--- src/rtl/dcache_pkg.sv ---
`default_nettype none
// ============================================================================
//  Module      : dcache_pkg
//  Description : Shared types and default widths for the data-cache miss
//                controller: the controller state encoding and the default
//                data, address and performance-counter widths.
//  Revision    : 1.0  initial release
// ============================================================================
package dcache_pkg;

    localparam int c_DATA_WIDTH    = 32;
    localparam int c_ADDRESS_WIDTH = 32;
    localparam int c_CNT_WIDTH     = 32;

    // Controller states, explicitly encoded in two bits.
    typedef enum logic [1:0] {
        IDLE = 2'd0,
        BUSY = 2'd1,
        DONE = 2'd2
    } dcache_state_t;

endpackage : dcache_pkg
`default_nettype wire

--- src/rtl/sat_counter.sv ---
`default_nettype none
// ============================================================================
//  Module      : sat_counter
//  Description : Up-counter that increments by one on each cycle with i_inc
//                high and holds at all-ones instead of wrapping.
//  Ports       : clk     - clock
//                rst     - synchronous active-high reset (count to zero)
//                i_inc   - increment request
//                o_count - current count
//  Revision    : 1.0  initial release
// ============================================================================
module sat_counter #(
    parameter int WIDTH = 32
) (
    input  logic             clk,
    input  logic             rst,
    input  logic             i_inc,
    output logic [WIDTH-1:0] o_count
);

    localparam logic [WIDTH-1:0] c_MAX = {WIDTH{1'b1}};

    logic [WIDTH-1:0] r_count;

    always_ff @(posedge clk) begin
        if (rst) begin
            r_count <= '0;
        end else if (i_inc && (r_count != c_MAX)) begin
            r_count <= r_count + WIDTH'(1);
        end
    end

    assign o_count = r_count;

endmodule : sat_counter
`default_nettype wire

--- src/rtl/dcache_miss_ctrl.sv ---
`default_nettype none
// ============================================================================
//  Module      : dcache_miss_ctrl
//  Description : Memory-stage data-cache sequencer. A load miss or any store
//                stalls the pipeline and runs one request/acknowledge
//                transaction with the backing data memory. Loads then get the
//                refill word and a one-cycle cache fill command.
//  Build macro : DCACHE_PERF_CNT_EN - adds saturating HitCnt/MissCnt ports.
//  Ports       : CLK, RST            - clock, synchronous active-high reset
//                MemReadM/MemWriteM  - memory-stage load / store
//                AddrM, WriteDataM   - memory-stage address and store data
//                hit                 - cache tag match for AddrM
//                MemAck, MemRData    - backing-memory completion and data
//                StallM              - pipeline freeze
//                MemReq/MemWe/MemAddr/MemWData - backing-memory request
//                FillEn, RefillValid, RefillData - load refill outputs
//                HitCnt, MissCnt     - performance counters (macro only)
//  Revision    : 1.0  initial release
// ============================================================================
module dcache_miss_ctrl
    import dcache_pkg::*;
#(
    parameter int DATA_WIDTH    = c_DATA_WIDTH,
    parameter int ADDRESS_WIDTH = c_ADDRESS_WIDTH,
    parameter int CNT_WIDTH     = c_CNT_WIDTH
) (
    input  logic                     CLK,
    input  logic                     RST,
    input  logic                     MemReadM,
    input  logic                     MemWriteM,
    input  logic [ADDRESS_WIDTH-1:0] AddrM,
    input  logic [DATA_WIDTH-1:0]    WriteDataM,
    input  logic                     hit,
    input  logic                     MemAck,
    input  logic [DATA_WIDTH-1:0]    MemRData,
    output logic                     StallM,
    output logic                     MemReq,
    output logic                     MemWe,
    output logic [ADDRESS_WIDTH-1:0] MemAddr,
    output logic [DATA_WIDTH-1:0]    MemWData,
    output logic                     FillEn,
    output logic                     RefillValid,
    output logic [DATA_WIDTH-1:0]    RefillData
`ifdef DCACHE_PERF_CNT_EN
    ,
    output logic [CNT_WIDTH-1:0]     HitCnt,
    output logic [CNT_WIDTH-1:0]     MissCnt
`endif
);

    dcache_state_t            r_state;
    logic                     r_memReq;
    logic                     r_memWe;
    logic [ADDRESS_WIDTH-1:0] r_memAddr;
    logic [DATA_WIDTH-1:0]    r_memWData;
    logic                     r_fillEn;
    logic                     r_refillValid;
    logic [DATA_WIDTH-1:0]    r_refillData;

    logic w_start;
    logic w_idle;

    // A store always goes to backing memory (write-through); a simultaneous
    // read and write is therefore treated as a store.
    assign w_start = MemWriteM | (MemReadM & ~hit);
    assign w_idle  = (r_state == IDLE);

    // Combinational so the stall rises in the very cycle the miss is seen.
    assign StallM = (w_idle & w_start) | (r_state == BUSY);

    always_ff @(posedge CLK) begin
        if (RST) begin
            r_state       <= IDLE;
            r_memReq      <= 1'b0;
            r_memWe       <= 1'b0;
            r_memAddr     <= '0;
            r_memWData    <= '0;
            r_fillEn      <= 1'b0;
            r_refillValid <= 1'b0;
            r_refillData  <= '0;
        end else begin
            // Fill command and refill select are single-cycle (DONE only).
            r_fillEn      <= 1'b0;
            r_refillValid <= 1'b0;
            case (r_state)
                IDLE: begin
                    if (w_start) begin
                        r_state    <= BUSY;
                        r_memReq   <= 1'b1;
                        r_memWe    <= MemWriteM;
                        r_memAddr  <= AddrM;
                        r_memWData <= WriteDataM;
                    end
                end
                BUSY: begin
                    if (MemAck) begin
                        r_state  <= DONE;
                        r_memReq <= 1'b0;
                        if (!r_memWe) begin
                            r_refillData  <= MemRData;
                            r_fillEn      <= 1'b1;
                            r_refillValid <= 1'b1;
                        end
                    end
                end
                // The stalled instruction leaves M on this edge, so start is
                // deliberately not looked at here to avoid a re-issue.
                DONE: begin
                    r_state <= IDLE;
                end
                default: begin
                    r_state  <= IDLE;
                    r_memReq <= 1'b0;
                end
            endcase
        end
    end

    assign MemReq      = r_memReq;
    assign MemWe       = r_memWe;
    assign MemAddr     = r_memAddr;
    assign MemWData    = r_memWData;
    assign FillEn      = r_fillEn;
    assign RefillValid = r_refillValid;
    assign RefillData  = r_refillData;

`ifdef DCACHE_PERF_CNT_EN
    logic w_hitInc;
    logic w_missInc;

    assign w_hitInc  = w_idle & MemReadM & hit & ~MemWriteM;
    // Only a load can start a transaction without MemWriteM.
    assign w_missInc = w_idle & MemReadM & ~hit & ~MemWriteM;

    sat_counter #(
        .WIDTH (CNT_WIDTH)
    ) u_hitCnt (
        .clk     (CLK),
        .rst     (RST),
        .i_inc   (w_hitInc),
        .o_count (HitCnt)
    );

    sat_counter #(
        .WIDTH (CNT_WIDTH)
    ) u_missCnt (
        .clk     (CLK),
        .rst     (RST),
        .i_inc   (w_missInc),
        .o_count (MissCnt)
    );
`endif

endmodule : dcache_miss_ctrl
`default_nettype wire

--- config.mk ---
export PLATFORM = asap7
export DESIGN_NAME = dcache_miss_ctrl
export DESIGN_NICKNAME = d
export VERILOG_FILES = /design/src/rtl/dcache_pkg.sv /design/src/rtl/sat_counter.sv /design/src/rtl/dcache_miss_ctrl.sv
export SDC_FILE = /design/constraint.sdc
export NUM_CORES = 1
export LEC_CHECK = 0
export ABC_AREA = 1
export BUFFER_PORTS_ARGS = -buffer_cell BUFx4_ASAP7_75t_R
export CAP_MARGIN = 40
export CORE_ASPECT_RATIO = 0.8
export CORE_UTILIZATION = 47
export CORNER = TC
export DETAILED_ROUTE_END_ITERATION = 10
export PLACE_DENSITY = 0.91
export SYNTH_ARGS = -nofsm -noshare
export SYNTH_HDL_FRONTEND = slang
export SYNTH_HIERARCHICAL = 1
export SYNTH_MINIMUM_KEEP_SIZE = 0
export SYNTH_SLANG_ARGS = --single-unit
--- constraint.sdc ---
# times in ps, capacitances in fF
create_clock -name CLK -period 209 [get_ports CLK]
set_input_delay 31.35 -clock CLK [delete_from_list [all_inputs] [get_ports CLK]]
set_output_delay 31.35 -clock CLK [all_outputs]
set_load 3 [all_outputs]
# Word-level counts from Yosys, hierarchy flattened
# Index checks and enable logic that the tools add are counted.
# classes
bitwise_logic	9
muxes	7
n_eq_ne	4
reduce_logical	6
# ops
op	count
$reduce_and 3->1	2
$not 1->1	5
$mux 2	2
$ne 2x2->1 const B	2
$pmux 2 s2	1
$reduce_and 2->1	2
$mux 1	3
$pmux 1 s3	1
$reduce_or 3->1	1
$and 1x1->1	2
$eq 2x1->1 const B	1
$eq 2x2->1 const B	1
$logic_not 2->1	1
$or 1x1->1	2
# word_totals
inputBits	102
output_inout_bits	101
ff_bits	101

# Longest topological paths before layout
# Gate-level depths: netlist of the first run.
# logic_depth
ltp_word	5
mapped_depth	7

# Worst setup path before layout of the first run
# No wires, ideal clock.
# synth_path
path_type	reg-to-reg
start	register r_state[0]
end	register r_memAddr[3] (netlist: MemAddr[3])
arrival_time_ps	194.2
stages_incl_launch_ff	7
slack_ps	-5.4
t_required_ps	188.8
cell_sequence	DFFHQNx1 AND2x4 NAND2x2 BUFx6f BUFx6f OAI21x1 NOR2x2
# synth_via
elab_chain_cells	2
# synth_lines
item	line	text
start: declaration	dcache_miss_ctrl.sv:51	dcache_state_t r_state;
start signal: assignment	dcache_miss_ctrl.sv:73	r_state <= IDLE;
start signal: assignment	dcache_miss_ctrl.sv:88	r_state <= BUSY;
start signal: assignment	dcache_miss_ctrl.sv:97	r_state <= DONE;
$logic_not 2->1	dcache_miss_ctrl.sv:85	case (r_state)
$reduce_and 2->1 (no line)	n/a	
end signal: assignment	dcache_miss_ctrl.sv:91	r_memAddr <= AddrM;
end: declaration	dcache_miss_ctrl.sv:54	logic [ADDRESS_WIDTH-1:0] r_memAddr;
# No other way between the ends.
# A chain may end at the register's enable or synchronous reset.

# Final worst setup path of the first run
# layout_path
start	register r_state[1]
end	output StallM
# layout_via
elab_chain_cells	3
# layout_lines
item	line	text
$logic_not 2->1	dcache_miss_ctrl.sv:66	assign w_idle = (r_state == IDLE);
$and 1x1->1	dcache_miss_ctrl.sv:69	assign StallM = (w_idle & w_start) | (r_state == BUSY);
$or 1x1->1 (*)	dcache_miss_ctrl.sv:69	
end: declaration	dcache_miss_ctrl.sv:36	output logic StallM,
# Every way passes the cells marked *; elsewhere a longest branch is shown, timed or not.

==> qor.yml, run 1 <==
relSlewSlack_pct: 65.9
path_depth: 4
ios: 203
total_power_w: 0.00164
die_area_sq_um: 211
startpoint_type: "flip-flop"
critPathRequiredTime_ps: 178
fin_setup_tns_ps: -2519
clk_path_buf_depth: 2
r2r_cells: 8
cp.arrival_ps: 223
clock-sinks: 101
dp_hpwl_mm: 1.25
rows: 41
cp_slowest_cell: "DFFHQNx1"
io_buffers: 202
routed_via_density: 6.22
synth_area_sq_um: 73.6
peakVddDrop_uv: 6510
area_growth_pct: 57.3
holdPathStages: 4
synthArstFlopShare_pct: 0
path_class: "flip-flop to output pin"
maxCapViolCount: 0
die_h_microns: 13.2
core_area_sq_um: 154
critPathTopFamily: "flip-flops"
tightest_slew_ps: 109
failed_checks: "setup timing"
cts_buffers: 9
n_antenna_cell: 0
fin_skew_ps: 4.34
first_iter_violations: 76
start_util_pct: 47.7
crit_chain: "AND2x4 -> BUFx6f -> AO21x1 -> BUFx6f"
ant_nets: 0
cpMostUsedCell: "BUFx6f"
routed_wl_mm: 2.03
finalNonFillerCells: 986
syn_inst: 549
netlist_top_cells_count: "DFFHQNx1 (101), INVx1 (101), OAI21x1 (97)"
fmax_ghz: 3.93
fin_util_pct: 75.0
power_density_nw_per_um2: 14100
clk_latency_ps: 67
finalCritPeriodShare_pct: 122
synth-seq-cells: 101
rsz0062_at_grt: "yes"
wire_per_inst_microns: 2.06
yosys.cell_types.count: 21
num_vias: 6130
grtUsageTotal_pct: 11.4
cp-end-kind: "output pin"
yosysTopAreaCell: "DFFHQNx1"
hp-class: "input port to flip-flop"
avgSynthCellArea_sq_um: 0.134
drc: 0
grt_pass1_wl_mm: 3.10
grt_max_degree: 37
grt_pass1_vias: 6134
m2Wirelength_microns: 705
clk_pin_slew_worst_paths_ps: 31
grt-ovfl-total: 0
synth.area.top_cells: "DFFHQNx1 (40%), OAI21x1 (15%), AND2x2 (7.6%)"
gp_congestion: 0.559
die_w_microns: 16.0
clockRootBuffer: "BUFx4"
dp_slack_ps: -9.83
synth_top_cell_area_share_pct: 40.0
drive_gt1_share_pct: 58.1
synthesis.nets: 651
status: "finished, violations left"
crit_buf_inv: 2
nets: 1001
layout_min_cycle_time_ps: 254
ys_seq_area_share_pct: 40.0
dr.pass1.iters: 3
wl_m3_mm: 1.01
fin_ws_ps: -45.2
worstPathMaxFanout: 3
ys.flop_type: "DFFHQNx1"
yosysWarningCount: 32
cts_tree: "built"
worst_path_largest_cell_delay_ps: 68
leakage_nw: 115
hold_viol_final: 0
htreeDepth: 3
setup-violations-final: 89
dr_wl_m4_microns: 212
drv_slew: 0
post-place-cells: 818
## sequential cells by signal, indices dropped and copies added (netlist names)
register     count
RefillValid      1
MemWe            1
MemReq           1
MemAddr         32
RefillData      32
MemWData        32
r_state          2
## through the flow
step	hold WS [ps]	area, sq um
after global routing	0.536	116
after global placement	63.0	95.6
after floorplan	37.8	75.0
after CTS	2.16	112
final	5.12	116
after detailed placement	64.0	95.6
## worst reg2reg max path, stage by stage (launching register included)
cell and delay (ps):
DFFHQNx1 68, AND2x4 28, BUFx3 18, BUFx6f 17
NAND2x2 22, BUFx6f 31, BUFx16f 27, OAI21x1 13
NOR2x1 15
## logic make-up after synthesis
group / synth area share (%)
and+or+nand+nor: 26.4
buffers and inverters: 12.4
AOI/OAI and AO/OA: 21.2
DFF: 40.0
## where the power goes
part / switching, W / leakage [nW] / internal [W]
clock: 0.000214 / 1.93 / 0.0000996
sequential: 0.0000273 / 22.8 / 0.000635
combinational: 0.000303 / 89.8 / 0.000358
total: 0.000544 / 115 / 0.00109
## cell usage in the layout (no fill, tap or decap)
cell / n
NAND3x2: 1
AND3x1: 1
DFFHQNx1: 100
BUFx3: 38
BUFx16f: 4
CKINVDCx5p33: 1
INVx2: 28
NOR3x2: 1
AOI21x1: 35
INVx3: 3
NAND2x2: 3
BUFx12f: 15
BUFx4: 196
DFFHQNx2: 1
BUFx10: 1
NAND2x1: 3
NAND3x1: 31
BUFx2: 96
BUFx4f: 16
INVx5: 3
AO21x1: 2
CKINVDCx6p67: 1
INVx1: 75
OAI21x1: 97
BUFx24: 1
AND2x4: 27
NOR2x1: 35
BUFx6f: 20
NOR2x2: 31
AND2x2: 38
## path summary, 6_finish.rpt
check             slack (ps)                  startpoint                          to
setup / recovery         -45     r_state[1]$_SDFFE_PP0P_                      StallM
hold / removal             5              WriteDataM[31]   MemWData[31]$_SDFFE_PP0P_
setup reg to reg         -42     r_state[1]$_SDFFE_PP0P_    MemWData[5]$_SDFFE_PP0P_
hold reg to reg           63  RefillData[3]$_SDFFE_PP0P_  RefillData[3]$_SDFFE_PP0P_
## what timing repair did
item                                    in CTS  in global routing
endpoints found under the hold margin       96                  0
resized for setup                           67                 58
pin swaps                                   20                 47
hold buffers                                96                  0
setup buffers                               12                 27
gates cloned                                17                  2
endpoints found under the setup margin      70                150
## layout make-up
| class | count | area [sq um] |
|---|---|---|
| tap | 82 | 2.39 |
| clock buffer | 9 | 0.919 |
| timing repair buffer | 378 | 40.1 |
| multi-input combinational | 305 | 36.8 |
| fill | 573 | 38.5 |
| inverter | 104 | 4.99 |
| sequential | 101 | 29.5 |
| clock inverter | 7 | 1.12 |
## routing by layer
layer | GRT usage (%) | part of all wire (%) | vias to the layer above
M1 | - | - | 2374
M2 | 24.0 | 35 | 3221
M3 | 23.1 | 50 | 419
M4 | 4.32 | 10 | 114
M5 | 4.39 | 5.2 | 2
M6 | 0 | 0 | 0
M7 | 0 | 0 | -
Power figures use the tool's default switching activity.
==> run 2: changes to the inputs <==
==> constraint.sdc (replaced) <==
# times in ps, capacitances in fF
create_clock -name CLK -period 209 [get_ports CLK]
set_input_delay 52.25 -clock CLK [delete_from_list [all_inputs] [get_ports CLK]]
set_output_delay 52.25 -clock CLK [all_outputs]
set_load 3 [all_outputs]
==> run 2 against run 1 <==
Net effect: the flow still finishes with violations (setup timing); maximum frequency shrank 5.4%; critical path type unchanged; non-clock buffer count down 28; final cell count fell by 2.8%; critical path depth unchanged; via count decreased by 0.62%; sequential cell count did not move; final area increased by 6.1%; global-route usage is essentially flat; sequential power is essentially flat; clock skew down 0.89 ps; core utilization grew 4.6 points.
==> qor.yml, run 2 (synthesis gave the netlist of run 1 again) <==
failed_checks: "setup timing"
grt_pass1_wl_mm: 3.10
core_area_sq_um: 154
relSlewSlack_pct: 40.8
fin_skew_ps: 3.45
grt_pass1_vias: 5937
clockRootBuffer: "BUFx4"
drv_slew: 0
routed_wl_mm: 2.23
post-place-cells: 821
power_density_nw_per_um2: 14400
clock-sinks: 101
worstPathMaxFanout: 3
regArea_sq_um: 29.5
maxCapViolCount: 0
clk_latency_ps: 67
finalCritPeriodShare_pct: 129
n_antenna_cell: 0
tightest_slew_ps: 189
grtUsageTotal_pct: 11.5
mostFrequentLayoutCells: "BUFx6f (129), BUFx4 (110), DFFHQNx1 (99), OAI21x1 (97), BUFx3 (93)"
nets: 973
routed_via_density: 6.36
start_util_pct: 47.7
cp-end-kind: "output pin"
postCtsHoldBufs: 0
cp.arrival_ps: 217
finalNonFillerCells: 958
area_growth_pct: 66.9
gp_congestion: 0.554
clk_path_buf_depth: 2
m2Wirelength_microns: 752
startpoint_type: "flip-flop"
htreeDepth: 3
critPathRequiredTime_ps: 157
io_buffers: 202
dr_wl_m4_microns: 249
die_w_microns: 16.0
total_power_w: 0.00176
wl_m3_mm: 1.15
cts_buffers: 9
r2r_slack_ps: -50
hp-class: "input port to flip-flop"
wire_per_inst_microns: 2.32
drive_gt1_share_pct: 60.5
setup-violations-final: 200
status: "finished, violations left"
ant_nets: 0
fillers: 499
clk_pin_slew_worst_paths_ps: 34
dp_hpwl_mm: 1.25
layout_min_cycle_time_ps: 269
dr.pass1.iters: 3
fin_ws_ps: -59.8
hold_viol_final: 0
drc: 0
grt-ovfl-total: 0
place_area_sq_um: 96.0
fmax_ghz: 3.72
path_class: "flip-flop to output pin"
peakVddDrop_uv: 7980
die_area_sq_um: 211
fin_area_sq_um: 123
die_h_microns: 13.2
cts_tree: "built"
leakage_nw: 136
multi_input_area_sq_um: 39.4
rows: 41
dp_slack_ps: -22.8
rsz0062_at_grt: "yes"
num_vias: 6092
grt_max_degree: 37
first_iter_violations: 85
ios: 203
mostFrequentLayoutCell: "BUFx6f"
-- run 2: critical path, cell delays in order, from the launching register on --
cell and delay [ps]:
DFFHQNx1 69, INVx2 20, NOR2x2 13, AO21x1 27, BUFx6f 20
-- run 2: final timing paths --
check                           start                        to  cells past startpoint
min reg2reg  MemAddr[17]$_SDFFE_PP0P_  MemAddr[17]$_SDFFE_PP0P_                      2
max reg2reg   r_state[0]$_SDFFE_PP0P_  MemWData[7]$_SDFFE_PP0P_                      9
max           r_state[1]$_SDFFE_PP0P_                    StallM                      4
min                         AddrM[13]  MemAddr[13]$_SDFFE_PP0P_                      3
-- run 2: power by group --
part / total (W) / switching (W) / leakage, nW / internal, W
clock network: 0.000373 / 0.000221 / 2.65 / 0.000152
registers: 0.000664 / 0.0000294 / 22.8 / 0.000635
logic: 0.000727 / 0.000330 / 111 / 0.000398
total: 0.00176 / 0.000580 / 136 / 0.00118
-- run 2: layout make-up --
| cell class | count | area share, % |
|---|---|---|
| clock buffers | 11 | 1.20 |
| clock inverters | 5 | 0.796 |
| inverters | 104 | 4.20 |
| multi-input cells | 305 | 32.0 |
| flip-flops and latches | 101 | 24.0 |
| well taps | 82 | 1.95 |
| repair buffers | 350 | 35.8 |
-- run 2: routing by layer --
metal  up-vias  GRT usage [%]  share of wire [%]
M6           0              0                  0
M7           -              0                  0
M1        2296              -                  -
M5           0           3.16                3.4
M3         447           23.6                 52
M4          98           6.37                 11
M2        3251           22.9                 34
-- run 2: what timing repair did --
item | 4_1_cts | 5_1_grt
pin swaps | 27 | 71
gates resized for setup | 304 | 74
gates cloned | 21 | 3
setup buffers | 62 | 43
endpoints found under the setup margin | 197 | 201
hold endpoints to repair | 0 | 0
-- run 2: metrics by stage --
step | TNS (ps) | hold WS [ps] | utilization (%)
floorplan | -89.9 | 58.7 | -
CTS | -2616 | 5.41 | 74.1
global route | -5963 | 1.37 | 79.6
finish | -4377 | 6.29 | 79.6
detailed placement | -1082 | 63.9 | 62.2
global placement | -975 | 62.9 | 62.2
==> run 3: changes to the inputs <==
--- a/config.mk
+++ b/config.mk
@@ -13,6 +13,7 @@
 export CORNER = TC
 export DETAILED_ROUTE_END_ITERATION = 10
 export PLACE_DENSITY = 0.91
+export SKIP_LAST_GASP = 1
 export SYNTH_ARGS = -nofsm -noshare
 export SYNTH_HDL_FRONTEND = slang
 export SYNTH_HIERARCHICAL = 1
==> run 3 against run 2 <==
Net effect: the flow still finishes with violations (setup timing); combinational power shrank 0.7%; sequential power is essentially flat; critical path type unchanged; largest power group unchanged; non-clock buffer count grew 2.
==> qor.yml, run 3 (synthesis gave the netlist of run 1 again) <==
tightest_slew_ps: 186
fin_ws_ps: -59.5
htreeDepth: 3
ant_nets: 0
die_area_sq_um: 211
setup-violations-final: 200
power_density_nw_per_um2: 14400
post-place-cells: 821
critPathTopFamily: "flip-flops"
die_h_microns: 13.2
finalCritPeriodShare_pct: 128
clk_latency_ps: 67
clk_pin_slew_worst_paths_ps: 35
peakVddDrop_uv: 7410
drv_slew: 0
nets: 975
r2r-start: "r_state[0]$_SDFFE_PP0P_"
status: "finished, violations left"
rows: 41
critPathRequiredTime_ps: 157
path_class: "flip-flop to output pin"
first_iter_violations: 120
crit_buf_inv: 2
grt_max_degree: 37
ios: 203
rr_endpoint: "MemWData[18]$_SDFFE_PP0P_"
leakage_nw: 136
min_from: "AddrM[10]"
clk_path_buf_depth: 2
dp_hpwl_mm: 1.25
r2r_cells: 8
cp-end-kind: "output pin"
n_antenna_cell: 0
wire_per_inst_microns: 2.35
cts_buffers: 9
grt_pass1_vias: 5973
place_area_sq_um: 96.0
fmax_ghz: 3.72
grtUsageTotal_pct: 11.5
core_area_sq_um: 154
routed_via_density: 6.38
routed_wl_mm: 2.26
crit_path_start: "r_state[1]$_SDFFE_PP0P_"
hold_viol_final: 0
fin_skew_ps: 3.36
holdPathStages: 3
hp-class: "input port to flip-flop"
failed_checks: "setup timing"
mostFrequentLayoutCell: "BUFx6f"
drc: 0
die_w_microns: 16.0
rsz0062_at_grt: "yes"
postCtsHoldBufs: 0
mostFrequentLayoutCells: "BUFx6f (131), BUFx4 (110), DFFHQNx1 (99), OAI21x1 (97), BUFx3 (96)"
cp.arrival_ps: 216
start_util_pct: 47.7
io_buffers: 202
clock-sinks: 101
grt-ovfl-total: 0
startpoint_type: "flip-flop"
layout_min_cycle_time_ps: 269
finalNonFillerCells: 960
r2r_slack_ps: -51
fin_area_sq_um: 122
min_to: "MemAddr[10]$_SDFFE_PP0P_"
area_growth_pct: 66.4
cts_tree: "built"
grt_pass1_wl_mm: 3.11
path_depth: 4
cp_slowest_cell: "DFFHQNx1"
gp_congestion: 0.554
worst_path_largest_cell_delay_ps: 69
num_vias: 6126
worstPathMaxFanout: 3
crit_chain: "INVx2 -> NOR2x2 -> AO21x1 -> BUFx6f"
dp_slack_ps: -22.8
clockRootBuffer: "BUFx4"
relSlewSlack_pct: 42.0
drive_gt1_share_pct: 60.5
dr.pass1.iters: 3
maxCapViolCount: 0
## run 3: power by group
part	switching (W)	internal, W
Combinational	0.000330	0.000392
Clock	0.000221	0.000152
Sequential	0.0000290	0.000635
## run 3: worst max path at each step
stage | endpoint | slack (ps)
finish | StallM | -60
global route | StallM | -71
CTS | StallM | -60
detailed placement | MemWData[8]$_SDFFE_PP0P_ | -23
global placement | MemWData[8]$_SDFFE_PP0P_ | -23
floorplan | MemWData[2]$_SDFFE_PP0P_ | -2
## run 3: repair_timing
action	in CTS	in global routing
pin swaps	26	66
endpoints found under the hold margin	0	0
gates resized for setup	298	75
endpoints found under the setup margin	197	201
setup buffers	62	46
cloned	21	3
## run 3: cell type report
class	count	area, sq um
flip-flops and latches	101	29.5
inverters	104	5.15
fillers	527	31.9
clock inverters	5	0.977
clock buffers	11	1.47
repair buffers	352	43.7
well taps	82	2.39
multi-input cells	305	39.2
## run 3: metrics by stage
stage          hold slack [ps]  utilization (%)  TNS (ps)  power [W]
2_1_floorplan             58.7                -     -89.9    0.00103
3_3_place_gp              62.9             62.2      -975    0.00117
3_5_place_dp              63.9             62.2     -1082    0.00118
4_1_cts                   5.41             74.0     -2678    0.00168
5_1_grt                   1.73             79.3     -6029    0.00180
6_report                  5.91             79.3     -4357    0.00176
## run 3: worst min-delay path: stages
cell and delay, ps:
BUFx4 22, OAI21x1 12, NOR2x1 8
## run 3: metal layers
metal | routed length, microns | track usage [%]
M6 | 0 | 0
M3 | 1160 | 23.7
M2 | 744 | 23.3
M4 | 266 | 6.13
M7 | 0 | 0
M5 | 87 | 3.16
